File: config.mk
export PLATFORM = asap7
export DESIGN_NAME = ctrl_pipe
export DESIGN_NICKNAME = d
export VERILOG_FILES = /design/src/rtl/ctrl_pipe.sv
export SDC_FILE = /design/constraint.sdc
export NUM_CORES = 1
export LEC_CHECK = 0
export BUFFER_PORTS_ARGS = -buffer_cell BUFx2_ASAP7_75t_R
export CAP_MARGIN = 25
export CORE_MARGIN = 2
export CORE_UTILIZATION = 53
export CORNER = TC
export DETAILED_ROUTE_END_ITERATION = 10
export MAX_ROUTING_LAYER = M5
export PLACE_DENSITY = 0.9
export SLEW_MARGIN = 20
export SYNTH_ARGS = -nofsm -noshare
export SYNTH_HDL_FRONTEND = slang
export SYNTH_SLANG_ARGS = --single-unit
File: constraint.sdc
# times in ps, capacitances in fF
create_clock -name clk -period 410 [get_ports clk]
set_input_delay 20.5 -clock clk [delete_from_list [all_inputs] [get_ports clk]]
set_output_delay 20.5 -clock clk [all_outputs]
set_load 0.5 [all_outputs]
File: src/rtl/ctrl_pipe.sv
// ctrl_pipe: registered decode stage between fetch and execute.
// Decodes opcode/func into the control bundle, holds it in an output
// register behind a valid/ready handshake, inserts a single bubble on a
// load-use hazard and blocks issue while a DIVU occupies the divider.
//
// Handshake: a transfer happens on a rising edge where valid and ready are
// both high. in_ready depends only on current state and inputs and never on
// in_valid. Once out_valid is high the bundle is held unchanged until
// out_ready is seen high, unless rst or flush squashes it.
//
// Local encodings:
//   out_cb       0 nojump, 1 br_beq, 2 br_j
//   out_mwa_sel  0 rt, 1 rd
//   out_mwd_sel  0 alu result, 1 memory data
//   out_alu1_sel 0 rs, 1 shamt
//   out_alu2_sel 0 rt, 1 sign-extended imm, 2 zero-extended imm
//   out_alu_sel  0 direct1, 1 add, 2 sub, 3 or, 4 sll, 5 srl, 6 lui, 7 divu
module ctrl_pipe #(
    parameter int ALU_SEL_WIDTH = 4,
    parameter int DIV_LAT       = 32,
    parameter bit LOAD_USE_EN   = 1'b1
) (
    input  logic                     clk,
    input  logic                     rst,
    input  logic                     in_valid,
    output logic                     in_ready,
    input  logic [5:0]               in_opcode,
    input  logic [5:0]               in_func,
    input  logic [4:0]               in_rs,
    input  logic [4:0]               in_rt,
    input  logic [4:0]               in_rd,
    input  logic                     flush,
    output logic                     out_valid,
    input  logic                     out_ready,
    output logic [3:0]               out_cb,
    output logic                     out_dmem_we,
    output logic                     out_reg_we,
    output logic                     out_mwa_sel,
    output logic                     out_mwd_sel,
    output logic [ALU_SEL_WIDTH-1:0] out_alu_sel,
    output logic [1:0]               out_alu1_sel,
    output logic [1:0]               out_alu2_sel,
    output logic [4:0]               out_wa,
    output logic                     out_illegal,
    output logic                     busy
);

    localparam int CNT_W = ($clog2(DIV_LAT) > 1) ? $clog2(DIV_LAT) : 1;
    // DIV_WAIT covers DIV_LAT-1 cycles; the counter runs reload..0.
    localparam logic [CNT_W-1:0] DIV_RELOAD = CNT_W'((DIV_LAT > 1) ? DIV_LAT - 2 : 0);

    localparam logic [5:0] OP_RTYPE = 6'b000000;
    localparam logic [5:0] OP_LUI   = 6'b001111;
    localparam logic [5:0] OP_ADDIU = 6'b001001;
    localparam logic [5:0] OP_LW    = 6'b100011;
    localparam logic [5:0] OP_SW    = 6'b101011;
    localparam logic [5:0] OP_BEQ   = 6'b000100;
    localparam logic [5:0] OP_J     = 6'b000010;
    localparam logic [5:0] OP_ORI   = 6'b001101;

    localparam logic [5:0] FN_ADD   = 6'b100000;
    localparam logic [5:0] FN_ADDU  = 6'b100001;
    localparam logic [5:0] FN_SUB   = 6'b100010;
    localparam logic [5:0] FN_DIVU  = 6'b011011;
    localparam logic [5:0] FN_SLL   = 6'b000000;
    localparam logic [5:0] FN_SRL   = 6'b000010;

    localparam logic [3:0] CB_NOJUMP = 4'd0;
    localparam logic [3:0] CB_BEQ    = 4'd1;
    localparam logic [3:0] CB_J      = 4'd2;

    localparam logic [ALU_SEL_WIDTH-1:0] ALU_DIRECT1 = ALU_SEL_WIDTH'(0);
    localparam logic [ALU_SEL_WIDTH-1:0] ALU_ADD     = ALU_SEL_WIDTH'(1);
    localparam logic [ALU_SEL_WIDTH-1:0] ALU_SUB     = ALU_SEL_WIDTH'(2);
    localparam logic [ALU_SEL_WIDTH-1:0] ALU_OR      = ALU_SEL_WIDTH'(3);
    localparam logic [ALU_SEL_WIDTH-1:0] ALU_SLL     = ALU_SEL_WIDTH'(4);
    localparam logic [ALU_SEL_WIDTH-1:0] ALU_SRL     = ALU_SEL_WIDTH'(5);
    localparam logic [ALU_SEL_WIDTH-1:0] ALU_LUI     = ALU_SEL_WIDTH'(6);
    localparam logic [ALU_SEL_WIDTH-1:0] ALU_DIVU    = ALU_SEL_WIDTH'(7);

    typedef struct packed {
        logic [3:0]               cb;
        logic                     dmem_we;
        logic                     reg_we;
        logic                     mwa_sel;
        logic                     mwd_sel;
        logic [ALU_SEL_WIDTH-1:0] alu_sel;
        logic [1:0]               alu1_sel;
        logic [1:0]               alu2_sel;
        logic [4:0]               wa;
        logic                     illegal;
    } bundle_t;

    typedef enum logic {RUN = 1'b0, DIV_WAIT = 1'b1} state_t;

    state_t           state;
    logic [CNT_W-1:0] cnt;
    bundle_t          dec;
    bundle_t          held;
    logic             held_lw;
    logic             dec_lw;
    logic             dec_divu;
    logic             reads_rs;
    logic             reads_rt;
    logic             hazard;
    logic             accept;

    // Decode the incoming instruction into a candidate bundle and hazard info.
    always_comb begin
        dec      = '0;
        dec.cb   = CB_NOJUMP;
        dec_lw   = 1'b0;
        dec_divu = 1'b0;
        reads_rs = 1'b0;
        reads_rt = 1'b0;
        if (in_opcode == OP_RTYPE) begin
            case (in_func)
                FN_ADD, FN_ADDU: begin
                    dec.reg_we = 1'b1; dec.mwa_sel = 1'b1; dec.alu_sel = ALU_ADD;
                    reads_rs = 1'b1; reads_rt = 1'b1;
                end
                FN_SUB: begin
                    dec.reg_we = 1'b1; dec.mwa_sel = 1'b1; dec.alu_sel = ALU_SUB;
                    reads_rs = 1'b1; reads_rt = 1'b1;
                end
                FN_DIVU: begin
                    // Quotient lands in the divider's own registers, not the file.
                    dec.alu_sel = ALU_DIVU; dec_divu = 1'b1;
                    reads_rs = 1'b1; reads_rt = 1'b1;
                end
                FN_SLL: begin
                    dec.reg_we = 1'b1; dec.mwa_sel = 1'b1; dec.alu_sel = ALU_SLL;
                    dec.alu1_sel = 2'd1; reads_rt = 1'b1;
                end
                FN_SRL: begin
                    dec.reg_we = 1'b1; dec.mwa_sel = 1'b1; dec.alu_sel = ALU_SRL;
                    dec.alu1_sel = 2'd1; reads_rt = 1'b1;
                end
                default: dec.illegal = 1'b1;
            endcase
        end else begin
            case (in_opcode)
                OP_LUI: begin
                    dec.reg_we = 1'b1; dec.alu_sel = ALU_LUI; dec.alu2_sel = 2'd2;
                end
                OP_ADDIU: begin
                    dec.reg_we = 1'b1; dec.alu_sel = ALU_ADD; dec.alu2_sel = 2'd1;
                    reads_rs = 1'b1;
                end
                OP_LW: begin
                    dec.reg_we = 1'b1; dec.mwd_sel = 1'b1; dec.alu_sel = ALU_ADD;
                    dec.alu2_sel = 2'd1; dec_lw = 1'b1; reads_rs = 1'b1;
                end
                OP_SW: begin
                    dec.dmem_we = 1'b1; dec.alu_sel = ALU_ADD; dec.alu2_sel = 2'd1;
                    reads_rs = 1'b1; reads_rt = 1'b1;
                end
                OP_BEQ: begin
                    dec.cb = CB_BEQ; dec.alu_sel = ALU_SUB;
                    reads_rs = 1'b1; reads_rt = 1'b1;
                end
                OP_J: begin
                    dec.cb = CB_J; dec.alu_sel = ALU_DIRECT1;
                end
                OP_ORI: begin
                    dec.reg_we = 1'b1; dec.alu_sel = ALU_OR; dec.alu2_sel = 2'd2;
                    reads_rs = 1'b1;
                end
                default: dec.illegal = 1'b1;
            endcase
        end
        if (dec.reg_we) begin
            dec.wa = dec.mwa_sel ? in_rd : in_rt;
        end
    end

    // A held load whose target is read by the incoming instruction blocks issue.
    assign hazard = LOAD_USE_EN && out_valid && held_lw && (held.wa != 5'd0) &&
                    ((reads_rs && (in_rs == held.wa)) || (reads_rt && (in_rt == held.wa)));

    assign in_ready = !rst && !flush && (state == RUN) && !hazard && (!out_valid || out_ready);
    assign accept   = in_valid && in_ready;
    assign busy     = (state == DIV_WAIT);

    // Divider FSM and output register; bubbles clear the whole bundle.
    always_ff @(posedge clk) begin
        if (rst) begin
            state     <= RUN;
            cnt       <= '0;
            held      <= '0;
            held_lw   <= 1'b0;
            out_valid <= 1'b0;
        end else if (flush) begin
            state     <= RUN;
            cnt       <= '0;
            held      <= '0;
            held_lw   <= 1'b0;
            out_valid <= 1'b0;
        end else begin
            if (state == DIV_WAIT) begin
                if (cnt == '0) begin
                    state <= RUN;
                end else begin
                    cnt <= cnt - 1'b1;
                end
            end else if (accept && dec_divu && (DIV_LAT > 1)) begin
                state <= DIV_WAIT;
                cnt   <= DIV_RELOAD;
            end

            if (accept) begin
                held      <= dec;
                held_lw   <= dec_lw;
                out_valid <= 1'b1;
            end else if (out_ready) begin
                held      <= '0;
                held_lw   <= 1'b0;
                out_valid <= 1'b0;
            end
        end
    end

    assign out_cb       = held.cb;
    assign out_dmem_we  = held.dmem_we;
    assign out_reg_we   = held.reg_we;
    assign out_mwa_sel  = held.mwa_sel;
    assign out_mwd_sel  = held.mwd_sel;
    assign out_alu_sel  = held.alu_sel;
    assign out_alu1_sel = held.alu1_sel;
    assign out_alu2_sel = held.alu2_sel;
    assign out_wa       = held.wa;
    assign out_illegal  = held.illegal;

endmodule

File: asap7_excerpts/config.mk
# From asap7/config.mk (excerpt)
# A value set with ?= is a default, which the design's own settings replace.
export DONT_USE_CELLS          = *x1p*_ASAP7* *xp*_ASAP7*
export DONT_USE_CELLS          += SDF* ICG*
export IO_PLACER_H             ?= M4
export IO_PLACER_V             ?= M5
export PLACE_DENSITY ?= 0.60
export MIN_ROUTING_LAYER       ?= M2
export MIN_CLK_ROUTING_LAYER   ?= M4
export MAX_ROUTING_LAYER       ?= M7
File: asap7_excerpts/tech.lef
# From asap7/lef/asap7_tech_1x_201209.lef (excerpt)
LAYER M2
  TYPE ROUTING ;
  DIRECTION HORIZONTAL ;
  WIDTH 0.018 ;
  PITCH 0.045 0.036 ;
END M2
LAYER M3
  TYPE ROUTING ;
  DIRECTION VERTICAL ;
  PITCH 0.036 ;
  WIDTH 0.018 ;
END M3
LAYER M4
  TYPE ROUTING ;
  DIRECTION HORIZONTAL ;
  PITCH 0.048 ;
  WIDTH 0.024 ;
END M4
LAYER M5
  TYPE ROUTING ;
  DIRECTION VERTICAL ;
  PITCH 0.048 ;
  WIDTH 0.024 ;
END M5
LAYER M6
  TYPE ROUTING ;
  DIRECTION HORIZONTAL ;
  PITCH 0.064 ;
  WIDTH 0.032 ;
END M6
LAYER M7
  TYPE ROUTING ;
  DIRECTION VERTICAL ;
  PITCH 0.064 ;
  WIDTH 0.032 ;
  TYPE ROUTING ;
  DIRECTION VERTICAL ;
END M7
# From asap7/lef/asap7sc7p5t_28_R_1x_220121a.lef (excerpt)
SITE asap7sc7p5t
  CLASS CORE ;
  SIZE 0.054 BY 0.270 ;
END asap7sc7p5t
File: asap7_excerpts/setRC.tcl
# From asap7/setRC.tcl (excerpt)
# kohm/um and fF/um, for estimates until the routed wires are extracted.
set_layer_rc -layer M2 -resistance 4.62311E-02 -capacitance 1.84542E-01
set_layer_rc -layer M3 -resistance 3.63251E-02 -capacitance 1.53955E-01
set_layer_rc -layer M4 -resistance 2.03083E-02 -capacitance 1.89434E-01
set_layer_rc -layer M5 -resistance 1.93005E-02 -capacitance 1.71593E-01
set_layer_rc -layer M6 -resistance 1.18619E-02 -capacitance 1.76146E-01
set_layer_rc -layer M7 -resistance 1.25311E-02 -capacitance 1.47030E-01
set_wire_rc -signal -resistance 3.23151E-02 -capacitance 1.73323E-01
set_wire_rc -clock -resistance 5.13971E-02 -capacitance 1.44549E-01
File: asap7_excerpts/cells.lib
/* Excerpt of the cell library that the flow read, with its values unchanged. It holds, for a
   selection of cell families, the type with the most instances after synthesis of the first run.
   Some cells of the worst setup path after layout of the first run are included. Some of that
   path's arcs have their delay table, in full. The other tables are samples, cut to their first
   index points. Units and nominal conditions, the same in each file, are given once. Everything
   else is left out. */
/* asap7/lib/NLDM/asap7sc7p5t_AO_RVT_TT_nldm_211120.lib.gz */
library (asap7sc7p5t_AO_RVT_TT_nldm_211120) {
  delay_model : table_lookup;
  capacitive_load_unit (1,ff);
  leakage_power_unit : "1pW";
  time_unit : "1ps";
  voltage_unit : "1V";
  nom_temperature : 25;
  nom_voltage : 0.7;
  operating_conditions (PVT_0P7V_25C) {
    process : 1;
    temperature : 25;
    voltage : 0.7;
  }
  power_lut_template (power_template_7x7_x1) {
    variable_1 : input_transition_time;
    variable_2 : total_output_net_capacitance;
  }
  cell (AO21x1_ASAP7_75t_R) {
    area : 0.08748;
    leakage_power () {
      value : 121.333;
    }
    pin (Y) {
      direction : output;
      function : "(A1 * A2) + (B)";
      internal_power () {
        related_pin : "B";
        when : "(!A1 * !A2)";
        rise_power (power_template_7x7_x1) {
          index_1 ("5, 10");
          index_2 ("0.72, 1.44");
          values ( \
            "0.101072, 0.105126", \
            "0.096912, 0.100737" \
          );
        }
      }
    }
    pin (A1) {
      direction : input;
      capacitance : 0.556025;
      rise_capacitance : 0.556025;
      fall_capacitance : 0.547479;
    }
    pin (A2) {
      direction : input;
      capacitance : 0.57002;
      rise_capacitance : 0.57002;
      fall_capacitance : 0.56961;
    }
    pin (B) {
      direction : input;
      capacitance : 0.570737;
      rise_capacitance : 0.56451;
      fall_capacitance : 0.570737;
    }
  }
}
/* asap7/lib/NLDM/asap7sc7p5t_INVBUF_RVT_TT_nldm_220122.lib.gz */
library (asap7sc7p5t_INVBUF_RVT_TT_nldm_211120) {
  lu_table_template (delay_template_7x7_x1) {
    variable_1 : input_net_transition;
    variable_2 : total_output_net_capacitance;
  }
  cell (BUFx6f_ASAP7_75t_R) {
    area : 0.1458;
    pin (Y) {
      direction : output;
      function : "A";
      timing () {
        related_pin : "A";
        timing_sense : positive_unate;
        timing_type : combinational;
        cell_fall (delay_template_7x7_x1) {
          index_1 ("5, 10, 20, 40, 80, 160, 320");
          index_2 ("2.88, 5.76, 11.52, 23.04, 46.08, 92.16, 184.32");
          values ( \
            "15.8558, 18.1043, 21.8641, 28.5753, 41.4033, 66.7055, 117.228", \
            "17.6858, 19.9362, 23.7036, 30.4251, 43.2495, 68.5685, 119.083", \
            "21.2604, 23.4789, 27.2467, 33.9522, 46.7578, 72.028, 122.543", \
            "27.2737, 29.6023, 33.501, 40.2615, 53.0502, 78.4474, 128.971", \
            "35.5785, 38.1133, 42.1747, 49.1103, 61.9839, 87.2891, 137.748", \
            "46.8189, 49.6562, 54.0969, 61.3466, 74.2953, 99.6163, 150.213", \
            "62.2754, 65.5446, 70.569, 78.3292, 91.6669, 116.761, 167" \
          );
        }
      }
    }
    pin (A) {
      direction : input;
      capacitance : 1.20287;
      rise_capacitance : 1.20169;
      fall_capacitance : 1.20287;
    }
  }
  cell (INVx1_ASAP7_75t_R) {
    area : 0.04374;
    leakage_power () {
      value : 51.1588;
    }
    pin (Y) {
      direction : output;
      function : "!A";
    }
    pin (A) {
      direction : input;
      capacitance : 0.619928;
      rise_capacitance : 0.619928;
      fall_capacitance : 0.619647;
    }
  }
}
/* asap7/lib/NLDM/asap7sc7p5t_SEQ_RVT_TT_nldm_220123.lib */
library (asap7sc7p5t_SEQ_RVT_TT_nldm_220123) {
  power_lut_template (passive_power_template_7x1) {
    variable_1 : input_transition_time;
  }
  cell (DFFHQNx1_ASAP7_75t_R) {
    area : 0.2916;
    leakage_power () {
      value : 229.737;
    }
    pin (QN) {
      direction : output;
      function : "IQN";
    }
    pin (CLK) {
      direction : input;
      capacitance : 0.474736;
      rise_capacitance : 0.474467;
      fall_capacitance : 0.474736;
      internal_power () {
        when : "(!D * !QN)";
        fall_power (passive_power_template_7x1) {
          index_1 ("5, 10");
          values ( \
            "0.573837, 0.570405" \
          );
        }
      }
    }
    pin (D) {
      direction : input;
      capacitance : 0.558822;
      rise_capacitance : 0.558822;
      fall_capacitance : 0.555706;
    }
    ff (IQN,IQNN) {
      clocked_on : "CLK";
      next_state : "!D";
    }
  }
}
/* asap7/lib/NLDM/asap7sc7p5t_SIMPLE_RVT_TT_nldm_211120.lib.gz */
library (asap7sc7p5t_SIMPLE_RVT_TT_nldm_211120) {
  lu_table_template (delay_template_7x7_x1) {
    variable_1 : input_net_transition;
    variable_2 : total_output_net_capacitance;
  }
  cell (OR3x1_ASAP7_75t_R) {
    area : 0.08748;
    leakage_power () {
      value : 98.7865;
    }
    pin (Y) {
      direction : output;
      function : "(A) + (B) + (C)";
      timing () {
        related_pin : "C";
        timing_sense : positive_unate;
        timing_type : combinational;
        cell_fall (delay_template_7x7_x1) {
          index_1 ("5, 10, 20, 40, 80, 160, 320");
          index_2 ("0.72, 1.44, 2.88, 5.76, 11.52, 23.04, 46.08");
          values ( \
            "27.9606, 31.5357, 37.4773, 47.77, 66.8839, 104.335, 178.991", \
            "29.074, 32.6708, 38.621, 48.8835, 68.0187, 105.477, 180.134", \
            "31.1625, 34.7543, 40.6799, 50.9759, 70.111, 107.56, 182.219", \
            "34.8504, 38.4776, 44.4442, 54.7112, 73.8859, 111.315, 185.969", \
            "40.131, 43.9123, 50.0861, 60.5315, 79.814, 117.305, 191.944", \
            "47.9471, 51.9898, 58.5046, 69.3361, 88.8213, 126.511, 201.259", \
            "60.1479, 64.6324, 71.6151, 82.9485, 102.859, 140.383, 215.225" \
          );
        }
      }
    }
    pin (A) {
      direction : input;
      capacitance : 0.591509;
      rise_capacitance : 0.591509;
      fall_capacitance : 0.589412;
    }
    pin (B) {
      direction : input;
      capacitance : 0.553062;
      rise_capacitance : 0.541743;
      fall_capacitance : 0.553062;
    }
    pin (C) {
      direction : input;
      capacitance : 0.553348;
      rise_capacitance : 0.540973;
      fall_capacitance : 0.553348;
    }
  }
}
== Cells and area after synthesis of the first run, for the excerpt's cell types ==
{| class="wikitable"
|+ Cells by type
! library cell !! number !! area of all instances (µm²)
|-
| INVx1 || 32 || 1.400
|-
| DFFHQNx1 || 25 || 7.290
|-
| AO21x1 || 21 || 1.837
|-
| OR3x1 || 21 || 1.837
|-
| BUFx6f || 1 || 0.146
|-
| other types (25) || 121 || 12.976
|-
| all cells || 221 || 25.486
|}

== Worst setup path after layout of the first run, arc by arc ==
With extracted wires. A load is pins plus wire; the timer also models wire resistance, so a delay can differ from the table's value at that load.

* Kind: reg2reg
* Clock arrival at the launching flip-flop: 51.7 ps

{| class="wikitable"
|+ Arcs
! library cell !! pins !! transitions !! wire delay to the input (ps) !! input slew (ps) !! output load (fF) !! arc delay (ps) !! output arrival (ps)
|-
| DFFHQNx1 || CLK->QN || rise->rise || 0.0 || 43.8 || 3.73 || 74.6 || 126.3
|-
| XNOR2x2 || A->Y || rise->fall || 0.4 || 45.2 || 0.57 || 41.9 || 168.6
|-
| OR5x1 || D->Y || fall->fall || 0.0 || 9.4 || 1.49 || 50.4 || 219.0
|-
| AOI211x1 || B->Y || fall->rise || 0.3 || 22.2 || 2.43 || 27.2 || 246.5
|-
| OAI22x1 || B2->Y || rise->fall || 0.2 || 41.9 || 13.30 || 52.9 || 299.5
|-
| BUFx6f || A->Y || fall->fall || 0.6 || 94.2 || 10.37 || 42.7 || 342.8
|-
| OR3x1 || C->Y || fall->fall || 2.2 || 21.9 || 1.38 || 34.7 || 379.8
|-
| AOI21x1 || A1->Y || fall->rise || 0.2 || 16.9 || 0.76 || 12.7 || 392.6
|}

* Arrival: 392.7 ps
* Data required time: 446.0 ps
* Setup slack: 53.3 ps

==> metrics.txt, run 1 <==
Hold Path Class in -> reg; final setup fails 0; Slew HR 0.586; CP top delay family compound AO/OA/AOI/OAI gates; Initial Util 0.551; detailed-routed wire length on M3 269 um; post-cts sizing count 0; io pins 57; drt pass-1 iters 4; area of the die 120 sq um; Critical Path Sink Type flop; Ant. Diodes 0; fin crit period 357 ps; status finished, final reports clean; fraction of registers with async set/reset 0; Die Wd 10.9 um; critical path startpoint category flop; Synth Flop Type DFFHQNx1; vias in the first global route 2052; Port Buf Inserts 52; min-delay src in_opcode[2]; final hold vios 0; Synth cell types 30; setup_tns 0 ps; top layer in use M5; Max Freq 2800 MHz; HPWL Detailed 485 um; DR vias 2154; WL M2 209 um; Power Density 4280 nW/um^2; P_leak 27.4 nW; FF-to-FF Start out_wa[4]; Remaining DRCs 0; initial DRC count 95; layout filler cell count 265; Crit. Startpoint out_wa[4]; latest clock arrival within the worst-skew pair 52 ps; Die Y 10.9 um; first-pass GRT wire length 935 um; routed length per instance 1.80 um; Avg Cell Area, Syn 0.115 sq um; Area growth syn-to-layout 19.6%; #FFs+latches synth 25; Sink Count 25; Std-Cell Rows 25; most common cell after layout, fill and taps aside BUFx2; clock buffer depth 2; YS warnings 1; vias per cell 6.71; GP Congestion 0.603; Layout Nets 304; Post-CTS Setup Inserts 0; peak supply drop 1.61 mV; M4 Wirelength 53 um; CTS Hold Bufs 0; largest net degree at the start of global routing 16; CTS root buf BUFx2; post-synthesis sequential area ratio 0.286; Routed Antenna Nets 0; buffer and inverter count on the worst path 1; share of cells above drive strength 1 0.387; Syn Inst Count 221; Max Clock Skew 5.52 ps; CTS HTree Levels 1; Final Max Slew Viols 0; Worst-Margin Slew 133 ps; fin util 0.659; core area 46.3 sq um; crit path max-delay cell type DFFHQNx1; CP cell instances XNOR2x2 -> OR5x1 -> AOI211x1 -> OAI22x1 -> BUFx6f -> OR3x1 -> AOI21x1; gr usage total 0.0761; grt ovf 0; worst setup path class reg -> reg; Req. time, crit path 446 ps; CTS Buf Count 3; Max-cap violations 0; final WL 579 um; Critical Path Fanout Max 15; most frequent cells in the layout BUFx2, INVx1, DFFHQNx1; WP data arrival 393 ps; clock slew at reported path FFs 44 ps; Max stage delay on crit path 75 ps; unrepaired setup endpoints after global routing false; area of the mapped netlist 25.5 sq um; TritonCTS clock tree built; period utilization 0.870
[worst reg2reg max path, stage by stage (launching register included)]
cell and delay [ps]:
DFFHQNx1 75, XNOR2x2 42, OR5x1 50, AOI211x1 27, OAI22x1 53, BUFx6f 43, OR3x1 37, AOI21x1 13
[synth_stat cells (4+ instances only)]
| master | number | area, sq um |
|---|---|---|
| AND2x2 | 12 | 1.05 |
| AND3x1 | 17 | 1.49 |
| AO21x1 | 21 | 1.84 |
| AOI21x1 | 13 | 1.52 |
| BUFx2 | 8 | 0.583 |
| DFFHQNx1 | 25 | 7.29 |
| INVx1 | 32 | 1.40 |
| NAND2x1 | 8 | 0.700 |
| OA21x2 | 14 | 1.43 |
| OR2x2 | 4 | 0.350 |
| OR3x1 | 21 | 1.84 |
| OR4x1 | 4 | 0.408 |
| XNOR2x2 | 8 | 1.28 |
| XOR2x2 | 5 | 0.802 |
[metal layers]
metal	global-route usage	up-vias
M1	-	853
M2	0.122	1114
M3	0.114	143
M4	0.0162	44
M5	0.0339	0
M6	-	0
M7	-	-
[cells by family after synthesis]
family,share of synthesized area
buffers and inverters,0.0904
AO/OA/AOI/OAI,0.247
XOR/XNOR,0.0818
flip-flops,0.286
other,0.00172
AND/OR/NAND/NOR,0.293
[final timing paths]
| check | to | slack (ps) | cells after the start |
|---|---|---|---|
| setup / recovery | out_alu_sel[1] | 53 | 7 |
| hold / removal | out_alu2_sel[0] | 0.9 | 3 |
| setup reg to reg | out_alu_sel[1] | 53 | 7 |
| hold reg to reg | out_cb[0] | 65 | 2 |
[layout make-up]
class | instances | area [sq um] | share of cell area
Clock buffer | 4 | 0.292 | 0.00956
Timing Repair Buffer | 54 | 4.02 | 0.132
Multi-Input combinational cell | 152 | 15.8 | 0.520
Tie cell | 4 | 0.175 | 0.00574
Inverter | 32 | 1.40 | 0.0459
Tap cell | 50 | 1.46 | 0.0478
Sequential cell | 25 | 7.29 | 0.239
[per-stage QoR]
step	instances	hold WS [ps]	setup WS [ps]	power (mW)	instance area, sq um
floorplan	224	42.5	99.3	0.0935	25.6
detailed placement	317	62.6	58.2	0.102	30.2
global placement	317	62.7	64.7	0.101	30.2
CTS	321	1.19	57.0	0.130	30.5
global route	321	2.62	43.6	0.133	30.5
finish	321	0.920	53.3	0.131	30.5
[state kept, by name, indices dropped and copies added, names as in the netlist]
register      count
out_reg_we        1
out_dmem_we       1
out_wa            5
out_valid         1
out_alu_sel       3
busy              1
out_cb            2
cnt               5
out_mwd_sel       1
out_illegal       1
out_alu2_sel      2
out_alu1_sel      1
out_mwa_sel       1
[power breakdown]
group	leakage (nW)	internal [mW]	switching, mW	total [mW]
Clock	0.273	0.0100	0.0221	0.0321
Sequential	5.47	0.0719	0.000241	0.0722
Combinational	21.6	0.0120	0.0142	0.0263
Total	27.4	0.0940	0.0366	0.131
Power figures use the tool's default switching activity.
==> inputs of run 2 (changes only) <==
- PLACE_DENSITY: 0.9 -> 0.82
==> run 2 against run 1 <==
Die area stayed put; register-to-register slack worse by 7 ps; core utilization increased by 0.16 points; clock-buffer cell count stayed put; via count fell by 4.7%; global-route usage shrank 0.090 points; flip-flop and latch count unchanged; wire length rose by 0.17%; clock power grew 27%; non-clock buffer count stayed put; sequential share of layout area fell by 0.057 points; largest cell class unchanged; highest routed layer unchanged.
==> metrics.txt, run 2 (synthesis gave the netlist of run 1 again) <==
Ant. Diodes 0; post-cts sizing count 0; period utilization 0.888; Max-cap violations 0; peak supply drop 1.29 mV; drt pass-1 iters 3; fin crit period 364 ps; Post-CTS Setup Inserts 0; first-pass GRT wire length 918 um; Clk pwr share 0.294; Max Freq 2750 MHz; sw power 0.0375 mW; Max Clock Skew 4.57 ps; final WL 580 um; area of the die 120 sq um; Slew HR 0.579; Remaining DRCs 0; combinational share of power 0.187; Critical Path Sink Type flop; Die Wd 10.9 um; register area 7.29 sq um; Critical Path Fanout Max 18; GP Congestion 0.608; io pins 57; Req. time, crit path 447 ps; Max stage delay on crit path 74 ps; pre-CTS WS 55.7 ps; P_leak 27.5 nW; Final Max Slew Viols 0; CTS HTree Levels 1; Initial Util 0.551; status finished, final reports clean; CTS Buf Count 3; vias in the first global route 1972; core area 46.3 sq um; DR vias 2053; Layout Nets 304; most common cell after layout, fill and taps aside BUFx2; Final WS setup 45.9 ps; setup_tns 0 ps; CP cell instances XNOR2x2 -> OR5x1 -> AOI211x1 -> OAI22x1 -> BUFx3 -> OR3x1 -> AOI21x1; initial DRC count 61; share of cells above drive strength 1 0.387; clock buffer depth 2; CP top delay family compound AO/OA/AOI/OAI gates; Worst-Margin Slew 135 ps; CTS Hold Bufs 0; Port Buf Inserts 52; final setup fails 0; critical path startpoint category flop; Sink Count 25; Die Y 10.9 um; Std-Cell Rows 25; buffer and inverter count on the worst path 1; WP data arrival 401 ps; Power Density 4550 nW/um^2; layout filler cell count 258; Sequential Power Share 0.519; routed length per instance 1.81 um; crit path max-delay cell type DFFHQNx1; final hold vios 0; clock slew at reported path FFs 45 ps; grt ovf 0; worst setup path class reg -> reg; gr usage total 0.0752; Hold Path Class in -> reg; Internal 0.102 mW; footprint of the multi-input gates 15.8 sq um; Sw Share 0.270; largest net degree at the start of global routing 19; latest clock arrival within the worst-skew pair 51 ps; unrepaired setup endpoints after global routing false; HPWL Detailed 469 um; CTS root buf BUFx2; Area growth syn-to-layout 19.9%; vias per cell 6.40; TritonCTS clock tree built; most frequent cells in the layout BUFx2, INVx1, DFFHQNx1; Routed Antenna Nets 0
==> run 2: cell type report <==
| class | count | share of cell area |
|---|---|---|
| flip-flops and latches | 25 | 0.239 |
| tie cells | 4 | 0.00573 |
| multi-input cells | 152 | 0.519 |
| inverters | 32 | 0.0458 |
| clock buffers | 4 | 0.0138 |
| well taps | 50 | 0.0477 |
| repair buffers | 54 | 0.130 |
==> run 2: tightest hold or removal path, cell delays in order <==
cell     delay (ps)
BUFx2            22
OR3x1            20
AOI21x1           9
==> run 2: through the flow <==
step	hold WS [ps]	total power, mW	util	cells	cell area (sq um)
3_5_place_dp	64.4	0.101	0.651	317	30.1
4_1_cts	0.341	0.139	0.660	321	30.6
5_1_grt	0.791	0.143	0.660	321	30.6
2_1_floorplan	42.5	0.0935	-	224	25.6
6_report	0.965	0.139	0.660	321	30.6
3_3_place_gp	63.6	0.101	0.651	317	30.1
==> run 2: power groups by stage <==
stage,logic [mW],clock network [mW],registers (mW)
2_1_floorplan,0.0179,0,0.0755
3_3_place_gp,0.0258,0,0.0756
3_5_place_dp,0.0259,0,0.0756
4_1_cts,0.0260,0.0410,0.0722
5_1_grt,0.0274,0.0433,0.0722
6_report,0.0260,0.0409,0.0722
==> run 2: path summary, 6_finish.rpt <==
path | start | end | slack (ps) | depth (start not counted)
min | in_opcode[2] | out_alu2_sel[0] | 1 | 3
max | out_wa[2] | out_illegal | 46 | 7
min reg2reg | out_alu1_sel[0] | out_alu1_sel[0] | 64 | 2
max reg2reg | out_wa[2] | out_illegal | 46 | 7
==> run 2: per-layer routing <==
| metal | wire (um) | GRT usage | share of wire | vias up |
|---|---|---|---|---|
| M7 | 0 | - | 0 | - |
| M6 | 0 | - | 0 | 0 |
| M5 | 43 | 0.0305 | 0.074 | 0 |
| M4 | 52 | 0.0191 | 0.090 | 36 |
| M3 | 254 | 0.103 | 0.44 | 118 |
| M2 | 230 | 0.130 | 0.40 | 1046 |
| M1 | - | - | - | 853 |
==> inputs of run 3 (changes only) <==
- CELL_PAD_IN_SITES_DETAIL_PLACEMENT: not set -> 0
- CELL_PAD_IN_SITES_GLOBAL_PLACEMENT: not set -> 1
- CORE_UTILIZATION: 53 -> 40
- HOLD_SLACK_MARGIN: not set -> 3.0
- PLACE_DENSITY: 0.82 -> 0.83
==> run 3 against run 2 <==
Worst setup slack gained 12 ps; largest power group unchanged; maximum frequency is 3.3% higher; highest routed layer unchanged; combinational power rose by 3%.
==> metrics.txt, run 3 (synthesis gave the netlist of run 1 again) <==
WL M2 252 um; Crit. Startpoint out_wa[2]; status finished, final reports clean; Worst-Margin Slew 133 ps; final WL 620 um; vias in the first global route 1990; first-pass GRT wire length 962 um; most frequent cells in the layout BUFx2, INVx1, DFFHQNx1; TritonCTS clock tree built; GP Congestion 0.552; area of the die 144 sq um; Die Wd 12.0 um; Req. time, crit path 447 ps; initial DRC count 60; DR vias 2074; Power Density 4520 nW/um^2; min-delay src out_ready; fin crit period 352 ps; io pins 57; Placed Area 30.4 sq um; vias per cell 6.32; critical path startpoint category flop; Die Y 12.0 um; unrepaired setup endpoints after global routing false; layout filler cell count 362; Final WS setup 57.6 ps; Area growth syn-to-layout 21.1%; post-cts sizing count 0; Remaining DRCs 0; Initial Util 0.428; Critical Path Sink Type flop; core area 59.6 sq um; Sink Count 25; final cell count without fillers 328; WP data arrival 389 ps; largest net degree at the start of global routing 18; FF-to-FF Start out_wa[2]; Ant. Diodes 0; hold slack final 9.47 ps; CTS Buf Count 3; drt pass-1 iters 3; setup_tns 0 ps; Max-cap violations 0; latest clock arrival within the worst-skew pair 51 ps; Critical Path Fanout Max 17; clock slew at reported path FFs 45 ps; share of cells above drive strength 1 0.390; Max Freq 2840 MHz; Hold Path Class in -> reg; CTS HTree Levels 1; M4 Wirelength 55 um; dpl cells 323; fin util 0.518; final setup fails 0; Slew HR 0.585; Port Buf Inserts 52; Std-Cell Rows 28; Layout Nets 305; clock buffer depth 2; HPWL Detailed 504 um; Final Power 0.140 mW; CTS root buf BUFx2; worst setup path class reg -> reg; pre-CTS WS 64.7 ps; routed length per instance 1.89 um; final instance area 30.9 sq um; Max Clock Skew 4.67 ps; Final Max Slew Viols 0; P_leak 27.7 nW; detailed-routed wire length on M3 269 um; most common cell after layout, fill and taps aside BUFx2; grt ovf 0; gr usage total 0.0664; period utilization 0.860; peak supply drop 1.44 mV; Routed Antenna Nets 0; final hold vios 0
[run 3: metal layers]
| layer | track usage | share of wire |
|---|---|---|
| M7 | - | 0 |
| M6 | - | 0 |
| M5 | 0.0246 | 0.068 |
| M4 | 0.0213 | 0.089 |
| M3 | 0.0938 | 0.43 |
| M2 | 0.111 | 0.41 |
[run 3: final timing paths]
check | slack, ps | end | depth (start not counted)
worst min-delay path | 9 | out_alu2_sel[0] | 3
worst max register to register | 58 | out_reg_we | 7
worst min register to register | 65 | out_cb[1] | 2
worst max-delay path | 58 | out_reg_we | 7
[run 3: final cells by class]
type	count	area, sq um	share of cell area
multi-input combinational	152	15.8	0.513
sequential	25	7.29	0.236
timing repair buffer	55	4.10	0.133
tap	56	1.63	0.0529
inverter	32	1.40	0.0453
clock buffer	4	0.423	0.0137
tie	4	0.175	0.00567
[run 3: timing repair]
action | 4_1_cts | 5_1_grt
hold endpoints to repair | 1 | 0
hold buffers | 1 | 0
setup buffers | 0 | 0
[run 3: where the power goes]
group	total, mW	internal [mW]	leakage (nW)	switching, mW
logic	0.0267	0.0122	21.7	0.0145
registers	0.0722	0.0719	5.47	0.000248
clock network	0.0407	0.0178	0.512	0.0229
total	0.140	0.102	27.7	0.0377
[run 3: critical path, stage by stage (launching register included)]
cell      delay, ps
DFFHQNx1         73
XNOR2x2          41
OR5x1            49
AOI211x1         27
OAI22x1          55
BUFx6f           43
OR3x1            33
AOI21x1          13
